$ cat src/rtl/video_pattern_gen.sv
// Video timing and test-pattern source: a configurable raster of sync, porch and
// active phases with registered pixel/sync outputs and a per-frame config snapshot.
module video_pattern_gen #(
  parameter int DATA_WIDTH = 8,
  parameter int CNT_WIDTH  = 12,
  parameter int CHK_BIT    = 4
) (
  input  logic                  clk,
  input  logic                  rst_n,
  input  logic                  enable,
  input  logic [CNT_WIDTH-1:0]  h_sync,
  input  logic [CNT_WIDTH-1:0]  h_bp,
  input  logic [CNT_WIDTH-1:0]  h_active,
  input  logic [CNT_WIDTH-1:0]  h_fp,
  input  logic [CNT_WIDTH-1:0]  v_sync,
  input  logic [CNT_WIDTH-1:0]  v_bp,
  input  logic [CNT_WIDTH-1:0]  v_active,
  input  logic [CNT_WIDTH-1:0]  v_fp,
  input  logic [1:0]            pattern_sel,
  input  logic [DATA_WIDTH-1:0] color,
  output logic [DATA_WIDTH-1:0] do_o,
  output logic                  de_o,
  output logic                  hs_o,
  output logic                  vs_o,
  output logic                  frame_done_o,
  output logic                  busy_o
);
  localparam logic [0:0] STATE_IDLE = 1'b0;
  localparam logic [0:0] STATE_RUN  = 1'b1;

  localparam logic [1:0] PH_SYNC = 2'd0;
  localparam logic [1:0] PH_BP   = 2'd1;
  localparam logic [1:0] PH_ACT  = 2'd2;
  localparam logic [1:0] PH_FP   = 2'd3;

  localparam logic [CNT_WIDTH-1:0] ONE = CNT_WIDTH'(1);

  logic [0:0]            state;
  logic [CNT_WIDTH-1:0]  hs_q, hb_q, ha_q, hf_q, vs_q, vb_q, va_q, vf_q;
  logic [1:0]            sel_q;
  logic [DATA_WIDTH-1:0] color_q;
  logic [1:0]            h_ph, v_ph;
  logic [CNT_WIDTH-1:0]  h_cnt, v_cnt;

  logic                  start_ok, load;
  logic [CNT_WIDTH-1:0]  h_len, v_len;
  logic                  h_last, v_last, line_end, frame_end;
  logic [1:0]            h_ph_nxt, v_ph_nxt;
  logic                  hs_c, vs_c, de_c;
  logic [DATA_WIDTH-1:0] pix_c;
  logic [CNT_WIDTH+DATA_WIDTH-1:0] x_ext, y_ext;

  assign start_ok = enable && (h_active != '0) && (v_active != '0);
  // A frame boundary in RUN re-samples the config exactly like the first start.
  assign load     = ((state == STATE_IDLE) || frame_end) && start_ok;

  always_comb begin
    h_len = hs_q;
    case (h_ph)
      PH_BP:   h_len = hb_q;
      PH_ACT:  h_len = ha_q;
      PH_FP:   h_len = hf_q;
      default: h_len = hs_q;
    endcase
    v_len = vs_q;
    case (v_ph)
      PH_BP:   v_len = vb_q;
      PH_ACT:  v_len = va_q;
      PH_FP:   v_len = vf_q;
      default: v_len = vs_q;
    endcase
  end

  // Comparing against len-1 keeps counters within CNT_WIDTH even at max lengths.
  assign h_last    = (h_cnt == h_len - ONE);
  assign v_last    = (v_cnt == v_len - ONE);
  assign line_end  = h_last && ((h_ph == PH_FP) || ((h_ph == PH_ACT) && (hf_q == '0)));
  assign frame_end = (state == STATE_RUN) && line_end && v_last &&
                     ((v_ph == PH_FP) || ((v_ph == PH_ACT) && (vf_q == '0)));

  always_comb begin
    h_ph_nxt = PH_SYNC;
    case (h_ph)
      PH_SYNC: h_ph_nxt = (hb_q != '0) ? PH_BP : PH_ACT;
      PH_BP:   h_ph_nxt = PH_ACT;
      PH_ACT:  h_ph_nxt = (hf_q != '0) ? PH_FP : PH_SYNC;
      default: h_ph_nxt = PH_SYNC;
    endcase
    v_ph_nxt = PH_SYNC;
    case (v_ph)
      PH_SYNC: v_ph_nxt = (vb_q != '0) ? PH_BP : PH_ACT;
      PH_BP:   v_ph_nxt = PH_ACT;
      PH_ACT:  v_ph_nxt = (vf_q != '0) ? PH_FP : PH_SYNC;
      default: v_ph_nxt = PH_SYNC;
    endcase
  end

  assign hs_c  = (h_ph == PH_SYNC);
  assign vs_c  = (v_ph == PH_SYNC);
  assign de_c  = (h_ph == PH_ACT) && (v_ph == PH_ACT);
  assign x_ext = {{DATA_WIDTH{1'b0}}, h_cnt};
  assign y_ext = {{DATA_WIDTH{1'b0}}, v_cnt};

  always_comb begin
    pix_c = '0;
    if (de_c) begin
      case (sel_q)
        2'd0:    pix_c = x_ext[DATA_WIDTH-1:0];
        2'd1:    pix_c = y_ext[DATA_WIDTH-1:0];
        2'd2:    pix_c = (h_cnt[CHK_BIT] ^ v_cnt[CHK_BIT]) ? '1 : '0;
        default: pix_c = color_q;
      endcase
    end
  end

  always_ff @(posedge clk or negedge rst_n) begin
    if (!rst_n) begin
      hs_q <= '0; hb_q <= '0; ha_q <= '0; hf_q <= '0;
      vs_q <= '0; vb_q <= '0; va_q <= '0; vf_q <= '0;
      sel_q <= '0; color_q <= '0;
    end else if (load) begin
      hs_q <= (h_sync == '0) ? ONE : h_sync;
      hb_q <= h_bp; ha_q <= h_active; hf_q <= h_fp;
      vs_q <= (v_sync == '0) ? ONE : v_sync;
      vb_q <= v_bp; va_q <= v_active; vf_q <= v_fp;
      sel_q <= pattern_sel; color_q <= color;
    end
  end

  // Outputs show the raster position the counters held at the previous edge.
  always_ff @(posedge clk or negedge rst_n) begin
    if (!rst_n) begin
      state <= STATE_IDLE;
      h_ph <= PH_SYNC; h_cnt <= '0; v_ph <= PH_SYNC; v_cnt <= '0;
      do_o <= '0; de_o <= 1'b0; hs_o <= 1'b0; vs_o <= 1'b0;
      frame_done_o <= 1'b0; busy_o <= 1'b0;
    end else if (state == STATE_RUN) begin
      do_o <= pix_c; de_o <= de_c; hs_o <= hs_c; vs_o <= vs_c;
      frame_done_o <= frame_end; busy_o <= 1'b1;
      if (h_last) begin
        h_cnt <= '0;
        h_ph  <= h_ph_nxt;
      end else begin
        h_cnt <= h_cnt + ONE;
      end
      if (line_end) begin
        if (v_last) begin
          v_cnt <= '0;
          v_ph  <= v_ph_nxt;
        end else begin
          v_cnt <= v_cnt + ONE;
        end
      end
      if (frame_end && !start_ok) state <= STATE_IDLE;
    end else begin
      do_o <= '0; de_o <= 1'b0; hs_o <= 1'b0; vs_o <= 1'b0;
      frame_done_o <= 1'b0; busy_o <= 1'b0;
      h_ph <= PH_SYNC; h_cnt <= '0; v_ph <= PH_SYNC; v_cnt <= '0;
      if (start_ok) state <= STATE_RUN;
    end
  end
endmodule

$ cat config.mk
export PLATFORM = ihp-sg13g2
export DESIGN_NAME = video_pattern_gen
export DESIGN_NICKNAME = d
export VERILOG_FILES = /design/src/rtl/video_pattern_gen.sv
export SDC_FILE = /design/constraint.sdc
export NUM_CORES = 1
export LEC_CHECK = 0
export ABC_AREA = 1
export BUFFER_PORTS_ARGS = -buffer_cell sg13g2_buf_4
export CORE_ASPECT_RATIO = 2
export CORE_UTILIZATION = 59
export CTS_BUF_LIST = sg13g2_buf_4
export DETAILED_ROUTE_END_ITERATION = 8
export GPL_TIMING_DRIVEN = 0
export PLACE_DENSITY = 0.87
export SLEW_MARGIN = 10
export SYNTH_ARGS = -nofsm -noshare
export SYNTH_HDL_FRONTEND = slang
export SYNTH_SLANG_ARGS = --single-unit
$ cat constraint.sdc
create_clock -name clk -period 2.5 [get_ports clk]
set_input_delay 0.75 -clock clk [delete_from_list [all_inputs] [get_ports clk]]
set_output_delay 0.75 -clock clk [all_outputs]
set_load 0.05 [all_outputs]
## Word-level counts from Yosys, hierarchy flattened

Index checks and enable logic that the tools add are counted.

- Register bits after elaboration: 148
- Bits of input ports: 109
- Output and inout port bits: 13
- Logic and storage cells: 101

- Add/sub/neg operators: 4
- Equality and inequality tests: 13
- Muxes and demuxes: 32
- Bitwise gates (word level): 2
- Reduce and logical (&&, ||, !) cells: 29

Operator list:

| kind | count |
|---|---|
| $mux 12 | 7 |
| $pmux 12 s3 | 2 |
| $reduce_bool 12->1 | 6 |
| $logic_not 12->1 | 4 |
| $add 12x1->12 const B | 2 |
| $eq 12x12->1 | 2 |
| $mux 8 | 3 |
| $pmux 8 s3 | 1 |
| $sub 12x1->12 const B | 2 |
| $mux 2 | 9 |
| $pmux 2 s3 | 2 |
| $logic_and 1x1->1 | 11 |
| $eq 2x2->1 const B | 5 |
| $mux 1 | 8 |
| $eq 2x1->1 const B | 3 |
| $logic_not 2->1 | 3 |
| $ne 2x1->1 const B | 3 |
| $logic_or 1x1->1 | 3 |
| $reduce_and 2->1 | 1 |
| $logic_not 1->1 | 1 |
| $not 1->1 | 1 |
| $xor 1x1->1 | 1 |

## Longest topological paths before layout

Gate-level depths: netlist of the first run.

- Depth after elaboration: 11
- Mapped depth: 30
- Mapped depth without buffers: 24

## Least setup slack after synthesis of the first run

Ideal clock, no wire load.

- Path kind: reg-to-reg
- From: reg h_ph[1]
- To: reg hb_q[10]
- Library setup time: 0.118 ns
- Arrival time: 2.143 ns
- Slack: 0.239 ns
- Cell stages (with the launch flop): 26
- Path through: dfrbpq_1 -> buf_16 -> inv_8 -> nor2_2 -> buf_8 -> nand2_2 -> nand2_2 -> nor2_2 -> nand3_1 -> nor2_2 -> nand3_1 -> nor2_2 -> nand3_1 -> xor2_1 -> xnor2_1 -> nand2_2 -> nor3_2 -> nand2_2 -> nand2_2 -> buf_8 -> nand2_2 -> buf_8 -> buf_16 -> buf_8 -> nand2_2 -> nand2_2

- Word-level cells in the longest chain between the ends: 10

RTL lines:

| what | RTL line | RTL |
|---|---|---|
| from (decl) | 42 | `logic [1:0] h_ph, v_ph;` |
| from (signal assigned) | 142 | `h_ph <= h_ph_nxt;` |
| $eq 2x2->1 or $eq 2x1->1 (tied branches) | 59, 77 |  |
| $pmux 12 s3 | 59 | `case (h_ph)` |
| $sub 12x1->12 | 75 | `assign h_last = (h_cnt == h_len - ONE);` |
| $eq 12x12->1 | 75 |  |
| $logic_and 1x1->1 * | 77 | `assign line_end = h_last && ((h_ph == PH_FP) \|\| ((h_ph == PH_ACT) && (hf_q == '0)));` |
| $logic_and 1x1->1 * (3 in series) | 78 | `assign frame_end = (state == STATE_RUN) && line_end && v_last &&` |
| $logic_or 1x1->1 * | 55 | `assign load = ((state == STATE_IDLE) \|\| frame_end) && start_ok;` |
| $logic_and 1x1->1 * | 55 |  |
| to (signal assigned) | 123 | `hb_q <= h_bp; ha_q <= h_active; hf_q <= h_fp;` |
| to (decl) | 39 | `logic [CNT_WIDTH-1:0] hs_q, hb_q, ha_q, hf_q, vs_q, vb_q, va_q, vf_q;` |

Every way passes the cells marked *; elsewhere a longest branch is shown, timed or not.
A chain may end at the register's enable or synchronous reset.

## Worst setup path after layout of the first run

- From: reg h_ph[1]
- To: reg hs_q[6]

- Word-level cells in the longest chain between the ends: 10

RTL lines:

| what | RTL line | RTL |
|---|---|---|
| $eq 2x2->1 or $eq 2x1->1 (tied branches) | 59, 77 |  |
| $pmux 12 s3 | 59 |  |
| $sub 12x1->12 | 75 |  |
| $eq 12x12->1 | 75 |  |
| $logic_and 1x1->1 * | 77 |  |
| $logic_and 1x1->1 * (3 in series) | 78 |  |
| $logic_or 1x1->1 * | 55 |  |
| $logic_and 1x1->1 * | 55 |  |
| to (signal assigned) | 122 | `hs_q <= (h_sync == '0) ? ONE : h_sync;` |
| to (decl) | 39 |  |

Marked as above.

==> results of run 1 <==
[logic make-up after synthesis]
kind of cell	count (synthesis)
buffers and inverters	113
AOI/OAI and AO/OA	60
DFF	148
xor gates and xnor gates	17
and+or+nand+nor	692
[per-stage QoR]
step	instances	hold slack [ns]	setup TNS (ns)	utilization (%)	worst slack (ns)
4_1_cts	1337	0.2344	-12.17	77.63	-0.1740
2_1_floorplan	1030	0.1922	0	-	0.2389
5_1_grt	1355	0.2388	-49.48	79.79	-0.4902
6_report	1355	0.2361	-28.66	79.79	-0.3225
3_3_place_gp	1151	0.2245	-8.900	67.11	-0.1458
3_5_place_dp	1224	0.2189	-136.08	69.22	-1.524
[routing by layer]
metal | up-vias | global-route usage, %
Metal1 | 4147 | -
Metal2 | 4096 | 38.40
Metal3 | 770 | 16.70
Metal4 | 18 | 4.018
Metal5 | - | 0
[cell type report]
class	instances	share of cell area (%)
Inverter	61	1.797
Timing Repair Buffer	269	18.90
Clock inverter	12	0.3268
Sequential cell	148	36.31
Multi-Input combinational cell	769	34.70
Clock buffer	49	3.558
Buffer	47	4.412
[power by group through the flow]
| stage | sequential (mW) | combinational [mW] | clock (mW) |
|---|---|---|---|
| floorplan | 3.22 | 0.0167 | 0 |
| global placement | 3.22 | 0.153 | 0 |
| detailed placement | 3.22 | 0.174 | 0 |
| CTS | 3.18 | 0.176 | 1.36 |
| global route | 3.17 | 0.191 | 1.48 |
| finish | 3.18 | 0.182 | 1.38 |
[Yosys cell counts, drive strengths merged]
master	instances	area [um^2]
xnor2	15	217.7
and2	7	63.50
nor4	29	315.7
nor2	85	660.4
o21ai	18	163.3
xor2	2	29.03
and3	4	50.80
nand3	156	1415
nand4	5	54.43
a21oi	20	181.4
a221oi	2	29.03
nor2b	16	145.2
a22oi	18	195.3
nor3	18	185.1
nand2b	12	108.9
nand2	360	2823
a21o	2	25.40
dfrbpq	148	7250
buf	52	785.6
inv	61	353.8
[path summary, 6_finish.rpt]
kind                       slack [ns]  cells after the start    start       end
max                             -0.32                     28  h_ph[1]   hs_q[6]
min                              0.24                      0    state    busy_o
max reg2reg                     -0.32                     28  h_ph[1]   hs_q[6]
min reg2reg                      0.24                      0    state    busy_o
max in group asynchronous        0.69                      6    rst_n  hs_q[11]
min in group asynchronous        0.96                      3    rst_n  v_cnt[6]
[worst reg2reg max path: cells and delay by family (launching register included)]
kind	cells	stage delay (ns)
xor+xnor	2	0.29
simple gates	16	1.43
flops	1	0.20
buf+inv	10	0.79
[registers in the layout (all words and copies together) (netlist names), 2 cells and up]
signal / flops
color_q: 8
do_o: 8
h_cnt: 12
h_ph: 2
ha_q: 12
hb_q: 12
hf_q: 12
hs_q: 12
sel_q: 2
v_cnt: 12
v_ph: 2
va_q: 12
vb_q: 12
vf_q: 12
vs_q: 12
[what timing repair did]
action,4_1_cts,5_1_grt
endpoints found under the setup margin,136,132
setup buffers,57,28
resized for setup,138,81
pin swaps,21,25
hold buffers,0,0
==> summary.txt, run 1 <==
Status
  – Status: finished, violations left
  – Violated checks: max-fanout violations, negative setup slack

Cells and area
  – Final Instance Area: 0.01999 mm^2
  – Multi-input logic area: 0.006935 mm^2
  – Synth-to-layout area growth: 32.77%
  – Antenna cells: 0
  – FF+latch area: 0.007258 mm^2
  – Most frequent cells in the layout: 248 x nand2_1, 183 x buf_4, 156 x nand3_1
  – Fraction of layout cells with a size suffix above 1: 29.96%
  – Fin nets: 1454
  – Final-layout fill cell count: 901
  – Commonest non-fill, non-tap cell in the layout: nand2_1

Pwr
  – Int Pwr: 4.000 mW
  – VDD IR-drop max: 0.003767 V
  – Comb pwr share: 3.8%
  – Lkg Pwr: 510.1 nW
  – NetSw: 741.6 uW
  – Sequential power share: 67.0%
  – Total Power: 4.743 mW
  – Clk network pwr share: 29.2%
  – Net Sw Frac: 15.64%
  – Power Dens Cells: 237.3 mW/mm^2

Global routing
  – Vias in the first global route: 8317
  – Antenna violations before repair: 0
  – Largest net degree at the start of global routing: 17
  – Global-route wire length before repair: 60230 um
  – Grt ovf: 0
  – GRT Total Usage: 14.10%

Placed design
  – Post-DP HPWL: 29390 um
  – Port bufs: 121
  – Gpl congestion: 0.5658
  – Placed Area: 0.01734 mm^2

CTS
  – H-tree levels: 5
  – CTS Sinks: 148
  – Clock Latency Late Sink: 0.40 ns
  – Root Buffer: buf_4
  – CTS clk-pin slew, worst paths: 0.05 ns
  – CTS tree: done
  – CTS Buf Count: 49
  – Clk buf depth: 3

Routing
  – Remaining antenna violation count: 0
  – WL Metal3: 14400 um
  – Drt total wl: 42310 um
  – Drt via density: 6.665
  – Max layer used: Metal5
  – DRT Pass-1 Iters: 5
  – Via count: 9031
  – First DRT Iteration DRCs: 924
  – DRC Markers: 0
  – WL/cell: 31.22 um
  – WL Metal4: 7087 um
  – DRT Metal2 WL: 20710 um

STA
  – Max-fanout violation count: 1
  – Max-slew violations: 0
  – Clk_skew: 0.01649 ns
  – Setup Viol. Count Final: 120
  – Final worst slack: -0.3225 ns
  – Final Hold Viols: 0
  – Slew @ Worst Pin: 0.2998 ns
  – Fmax: 0.3543 GHz
  – Crit share post-route: 112.9%
  – Minimum clock period: 2.823 ns
  – Max-slew headroom: 88.04%
  – RSZ-0062 raised after global routing: true

Worst setup path
  – WP data required: 2.78 ns
  – Worst Path Buf+Inv: 10
  – Worst Setup End Kind: flop
  – Critical path's slowest cell: dfrbpq_2
  – CP startpoint kind: flop
  – CP Class: flop to flop
  – Critical path's top delay family: simple AND/OR/NAND/NOR gates
  – Top cell by count, worst path: nand2_2
  – Critical path data arrival time: 3.10 ns
  – CP Max Fanout: 8
  – Critical path's largest stage delay: 0.20 ns

Flow run
  – MaxCap Viol Count: 0

Logic synthesis
  – Syn_area_per_cell: 14.62 um^2
  – Flops & latches, synth: 148
  – Post-Syn Instances: 1030
  – Mapped Area: 0.01505 mm^2
  – Ys Warns: 1
  – Simple-gate share of the synthesized area: 38.68%
  – Largest family of logic cells by synthesized area: simple AND/OR/NAND/NOR gates
  – Sequential area share after synthesis: 48.16%
  – Compound-gate portion of the synthesized area: 3.949%
  – Syn Nets: 1139
  – Post-synthesis xor/xnor area fraction: 1.639%
  – Synth unique cells: 30
  – Mux contribution to synthesized area: 0%

Die
  – Initial Util: 60.10%
  – Placement Rows: 59
  – IO Count: 122
  – Die area: 0.03860 mm^2
  – Tapcell Cnt: 0
  – Chip Height: 260.9 um
  – Chip Width: 148.0 um
  – Core Area: 0.02505 mm^2

Worst hold path
  – Hold/Removal Path Class: flop to flop
Power figures use the tool's default switching activity.
==> inputs of run 2 (changes only) <==
--- a/config.mk
+++ b/config.mk
@@ -6,6 +6,7 @@
 export NUM_CORES = 1
 export LEC_CHECK = 0
 export ABC_AREA = 1
+export ABC_CLOCK_PERIOD_IN_PS = 2500
 export BUFFER_PORTS_ARGS = -buffer_cell sg13g2_buf_4
 export CORE_ASPECT_RATIO = 2
 export CORE_UTILIZATION = 59
@@ -13,6 +14,7 @@
 export DETAILED_ROUTE_END_ITERATION = 8
 export GPL_TIMING_DRIVEN = 0
 export PLACE_DENSITY = 0.87
+export REMOVE_ABC_BUFFERS = 1
 export SLEW_MARGIN = 10
 export SYNTH_ARGS = -nofsm -noshare
 export SYNTH_HDL_FRONTEND = slang
==> summary.txt, run 2 (same netlist as run 1, synthesis figures left out) <==
Cells and area
  – Synth-to-layout area growth: 32.59%
  – Commonest non-fill, non-tap cell in the layout: nand2_1
  – Final-layout fill cell count: 886
  – Antenna cells: 0
  – Fraction of layout cells with a size suffix above 1: 34.74%
  – Final Instance Area: 0.01996 mm^2
  – Multi-input logic area: 0.007178 mm^2
  – Most frequent cells in the layout: 183 x nand2_1, 177 x nand2_2, 176 x buf_4
  – Fin nets: 1449
  – FF+latch area: 0.007254 mm^2

Worst setup path
  – Critical path's largest stage delay: 0.25 ns
  – CP Max Fanout: 8
  – Worst Setup End Kind: flop
  – Terminus of the critical flop-to-flop path: hs_q[9]
  – Reg2reg start: h_ph[1]
  – Critical path data arrival time: 3.50 ns
  – CP Capture Point: hs_q[9]
  – Critical path's top delay family: simple AND/OR/NAND/NOR gates
  – Worst Reg-to-Reg Cells: 31
  – Worst Path Buf+Inv: 11
  – Critical path's slowest cell: dfrbpq_2
  – Worst reg2reg setup slack: -0.73 ns
  – Top cell by count, worst path: nand2_2
  – Critical path depth in cells: 31
  – WP data required: 2.77 ns
  – CP Class: flop to flop
  – CP startpoint kind: flop
  – Critical Path Start: h_ph[1]

Pwr
  – Sequential power share: 66.9%
  – Power Dens Cells: 237.9 mW/mm^2
  – VDD IR-drop max: 0.006281 V
  – Comb pwr share: 3.6%
  – NetSw: 751.0 uW
  – Lkg Pwr: 512.9 nW
  – Int Pwr: 3.998 mW
  – Net Sw Frac: 15.81%
  – Clk network pwr share: 29.5%

Routing
  – WL/cell: 31.74 um
  – DRC Markers: 0
  – DRT Pass-1 Iters: 5
  – Remaining antenna violation count: 0
  – Drt via density: 6.887
  – Drt total wl: 42850 um
  – Via count: 9298
  – First DRT Iteration DRCs: 1058

Die
  – Initial Util: 60.10%
  – Chip Height: 260.9 um
  – Placement Rows: 59
  – Tapcell Cnt: 0
  – Chip Width: 148.0 um
  – Die area: 0.03860 mm^2
  – Core Area: 0.02505 mm^2
  – IO Count: 122

STA
  – RSZ-0062 raised after global routing: true
  – Fmax: 0.3100 GHz
  – Slew @ Worst Pin: 0.5334 ns
  – Clk_skew: 0.02222 ns
  – Minimum clock period: 3.226 ns
  – Max-fanout violation count: 1
  – Crit share post-route: 129.1%
  – Max-slew violations: 0
  – Setup Viol. Count Final: 136
  – Final worst slack: -0.7263 ns
  – Max-slew headroom: 78.73%
  – Setup TNS: -76.31 ns
  – Final Hold Viols: 0

Placed design
  – Post-DP HPWL: 26590 um
  – Gpl congestion: 0.5428
  – Placed Area: 0.01676 mm^2
  – Port bufs: 121

Global routing
  – Vias in the first global route: 8272
  – Largest net degree at the start of global routing: 17
  – Grt ovf: 0
  – GRT Total Usage: 13.21%
  – Global-route wire length before repair: 57380 um
  – Antenna violations before repair: 0

Status
  – Violated checks: max-fanout violations, negative setup slack
  – Status: finished, violations left

CTS
  – CTS tree: done
  – CTS Buf Count: 49
  – Clk buf depth: 3
  – Root Buffer: buf_4
  – CTS clk-pin slew, worst paths: 0.05 ns
  – CTS Sinks: 148
  – H-tree levels: 5
  – Clock Latency Late Sink: 0.41 ns

Flow run
  – MaxCap Viol Count: 0

Worst hold path
  – Hold/Removal Path Class: flop to flop
-- run 2: changes by cell type in the layout (fill, tap and decap cells not counted), moves of 2 or more --
cell      previous run  this run
inv_2                5         3
dfrbpq_1           144       146
nor2_1              64        62
buf_2               15        26
dfrbpq_2             4         2
nand2_2            112       177
nor2_2              21        23
buf_4              183       176
buf_16              23        18
inv_4                1         3
buf_1              114       111
nand2_1            248       183
-- run 2: power groups by stage --
stage	combinational, mW	sequential [mW]	clock, mW
after floorplan	0.0131	3.22	0
after global placement	0.144	3.22	0
after detailed placement	0.166	3.22	0
after CTS	0.167	3.18	1.34
after global routing	0.183	3.17	1.48
final	0.173	3.18	1.40
-- run 2: repair_timing --
item | in CTS | in global routing
gates resized for setup | 182 | 131
setup endpoints to repair | 135 | 136
gates cloned | 0 | 0
hold buffers | 0 | 0
pin swaps | 23 | 23
setup buffers | 69 | 30
-- run 2: per-layer routing --
metal / wire (um) / vias to the layer above / GRT usage, %
Metal2: 20610 / 4271 / 35.86
Metal4: 7109 / 16 / 2.941
Metal5: 71 / - / 0
Metal3: 15060 / 878 / 16.38
Metal1: - / 4133 / -
-- run 2: cell type report --
cell class                      count  area share (%)
Clock buffer                       49           3.563
Clock inverter                     12          0.3272
Inverter                           61           1.836
Multi-Input combinational cell    769           35.96
Sequential cell                   148           36.34
Timing Repair Buffer              311           21.97
-- run 2: worst min-delay path by stage --
stage	start	endpoint	slack, ns	depth (start not counted)
after global placement	v_cnt[8]	v_cnt[8]	0.27	2
after detailed placement	color_q[6]	color_q[6]	0.28	2
after CTS	va_q[8]	va_q[8]	0.29	2
after global routing	va_q[2]	va_q[2]	0.30	2
final	vs_q[2]	vs_q[2]	0.29	2
after floorplan	v_cnt[8]	v_cnt[8]	0.26	2
-- run 2: through the flow --
| step | power [mW] | util [%] | cells | setup WS, ns | hold slack [ns] |
|---|---|---|---|---|---|
| finish | 4.749 | 79.68 | 1350 | -0.7263 | 0.2895 |
| detailed placement | 3.383 | 66.90 | 1200 | -1.559 | 0.2787 |
| global placement | 3.364 | 63.97 | 1099 | -2.680 | 0.2718 |
| global route | 4.838 | 79.68 | 1350 | -0.8441 | 0.2982 |
| CTS | 4.684 | 76.29 | 1325 | -0.2516 | 0.2881 |
| floorplan | 3.232 | - | 978 | -1.372 | 0.2615 |
-- run 2: tightest hold or removal path: stages, from the launching register on --
cell	delay [ns]
dfrbpq_1	0.18
nand2_1	0.04
nand2_1	0.04
==> inputs of run 3 (changes only) <==
--- a/config.mk
+++ b/config.mk
@@ -13,8 +13,9 @@
 export CTS_BUF_LIST = sg13g2_buf_4
 export DETAILED_ROUTE_END_ITERATION = 8
 export GPL_TIMING_DRIVEN = 0
-export PLACE_DENSITY = 0.87
+export PLACE_DENSITY = 0.84
 export REMOVE_ABC_BUFFERS = 1
+export SETUP_SLACK_MARGIN = 0.2
 export SLEW_MARGIN = 10
 export SYNTH_ARGS = -nofsm -noshare
 export SYNTH_HDL_FRONTEND = slang
==> summary.txt, run 3 (same netlist as run 1, synthesis figures left out) <==
Routing
  – Drt via density: 7.117
  – Remaining antenna violation count: 0
  – DRC Markers: 0
  – Drt total wl: 46220 um
  – First DRT Iteration DRCs: 1194
  – WL/cell: 33.59 um
  – DRT Pass-1 Iters: 5
  – Via count: 9793

Worst setup path
  – CP Max Fanout: 8
  – CP Class: flop to flop
  – Critical Path Start: h_ph[1]
  – Critical path's slowest cell: dfrbpq_2
  – Worst reg2reg setup slack: -0.64 ns
  – Worst Reg-to-Reg Cells: 33
  – Top cell by count, worst path: buf_8
  – Reg2reg start: h_ph[1]
  – Worst Setup End Kind: flop
  – Critical path's largest stage delay: 0.24 ns
  – CP startpoint kind: flop
  – Critical path data arrival time: 3.41 ns
  – WP data required: 2.77 ns
  – Terminus of the critical flop-to-flop path: v_cnt[9]

Placed design
  – Port bufs: 121
  – Dpl cells: 1204
  – Placed Area: 0.01679 mm^2
  – Gpl congestion: 0.5426
  – Dpl ws: -1.530 ns
  – Post-DP HPWL: 26690 um

Die
  – Initial Util: 60.10%
  – Die area: 0.03860 mm^2
  – Chip Height: 260.9 um
  – Placement Rows: 59
  – Tapcell Cnt: 0
  – Core Area: 0.02505 mm^2
  – IO Count: 122
  – Chip Width: 148.0 um

Global routing
  – GRT Max-Usage Layer: Metal2
  – Vias in the first global route: 8423
  – Global-route wire length before repair: 59470 um
  – GRT Total Usage: 13.71%
  – Metal2 GRT Util: 37.42%
  – Antenna violations before repair: 0
  – Metal3 Resource Use GR: 16.82%
  – Largest net degree at the start of global routing: 17
  – GR Metal4 Demand/Resource: 3.091%
  – Grt ovf: 0

STA
  – Max-slew headroom: 79.50%
  – Max-slew violations: 0
  – Fmax: 0.3182 GHz
  – Final worst slack: -0.6423 ns
  – RSZ-0062 raised after global routing: true
  – Slew @ Worst Pin: 0.5141 ns
  – Final Hold Viols: 0
  – Setup Viol. Count Final: 133
  – Max-fanout violation count: 1
  – Minimum clock period: 3.142 ns
  – Crit share post-route: 125.7%
  – Clk_skew: 0.02872 ns

Cells and area
  – Most frequent cells in the layout: 181 x nand2_2, 179 x nand2_1, 177 x buf_4
  – Synth-to-layout area growth: 35.52%
  – Fraction of layout cells with a size suffix above 1: 35.39%
  – Final Util: 81.44%
  – Commonest non-fill, non-tap cell in the layout: nand2_2
  – Final non-filler cell total: 1376
  – Final Instance Area: 0.02040 mm^2
  – Antenna cells: 0
  – Final-layout fill cell count: 829
  – Fin nets: 1475

Pwr
  – VDD IR-drop max: 0.003899 V
  – Total Power: 4.776 mW
  – Power Dens Cells: 234.1 mW/mm^2
  – Lkg Pwr: 501.1 nW

Status
  – Violated checks: max-fanout violations, negative setup slack
  – Status: finished, violations left

CTS
  – Root Buffer: buf_4
  – CTS Sinks: 148
  – CTS tree: done
  – CTS clk-pin slew, worst paths: 0.05 ns
  – CTS Buf Count: 49
  – H-tree levels: 5
  – Hold Buf Count CTS: 0
  – Clk buf depth: 3
  – Clock Latency Late Sink: 0.41 ns

Worst hold path
  – Cells on Worst Hold Path: 2
  – Hold Startpoint: vs_q[2]
  – Hold/Removal Path Class: flop to flop
  – Hold Path End: vs_q[2]

Flow run
  – MaxCap Viol Count: 0
run 3: worst max path at each step:
stage,slack (ns),endpoint
after global placement,-2.63,hs_q[4]
after floorplan,-1.37,hb_q[4]
after detailed placement,-1.53,vs_q[5]
after global routing,-0.80,vf_q[4]
after CTS,-0.19,ha_q[2]
final,-0.64,v_cnt[9]
run 3: worst max-delay path, delay by kind of cell (launching register included):
kind / cells / cell delay, ns
simple gates: 18 / 1.48
buf+inv: 15 / 1.28
flops: 1 / 0.24
run 3: area by class of cell:
type	instances	area, um^2	share of cell area (%)
Clock buffer	49	711.2	3.486
Clock inverter	12	65.32	0.3202
Inverter	61	370.1	1.814
Multi-Input combinational cell	769	7201	35.30
Sequential cell	148	7258	35.57
Timing Repair Buffer	337	4795	23.51
run 3: timing repair:
action	4_1_cts	5_1_grt
pin swaps	30	28
setup buffers	77	34
endpoints found under the setup margin	136	136
resized for setup	222	110
run 3: layer usage:
layer,vias up,routed length [um]
Metal5,-,111
Metal4,20,8511
Metal3,1082,16200
Metal2,4516,21390
Metal1,4175,-
run 3: where the power goes:
group | total (mW) | internal (mW) | switching, mW
logic | 0.176 | 0.0915 | 0.0845
registers | 3.18 | 3.18 | 0
clock network | 1.42 | 0.731 | 0.692
total | 4.78 | 4.00 | 0.776
run 3: per-stage QoR:
step                      hold slack, ns  setup TNS, ns
after global placement            0.2709        -279.97
after CTS                         0.2885         -17.35
after detailed placement          0.2781        -154.89
final                             0.2881         -69.09
after floorplan                   0.2615        -141.11
after global routing              0.3025         -90.69
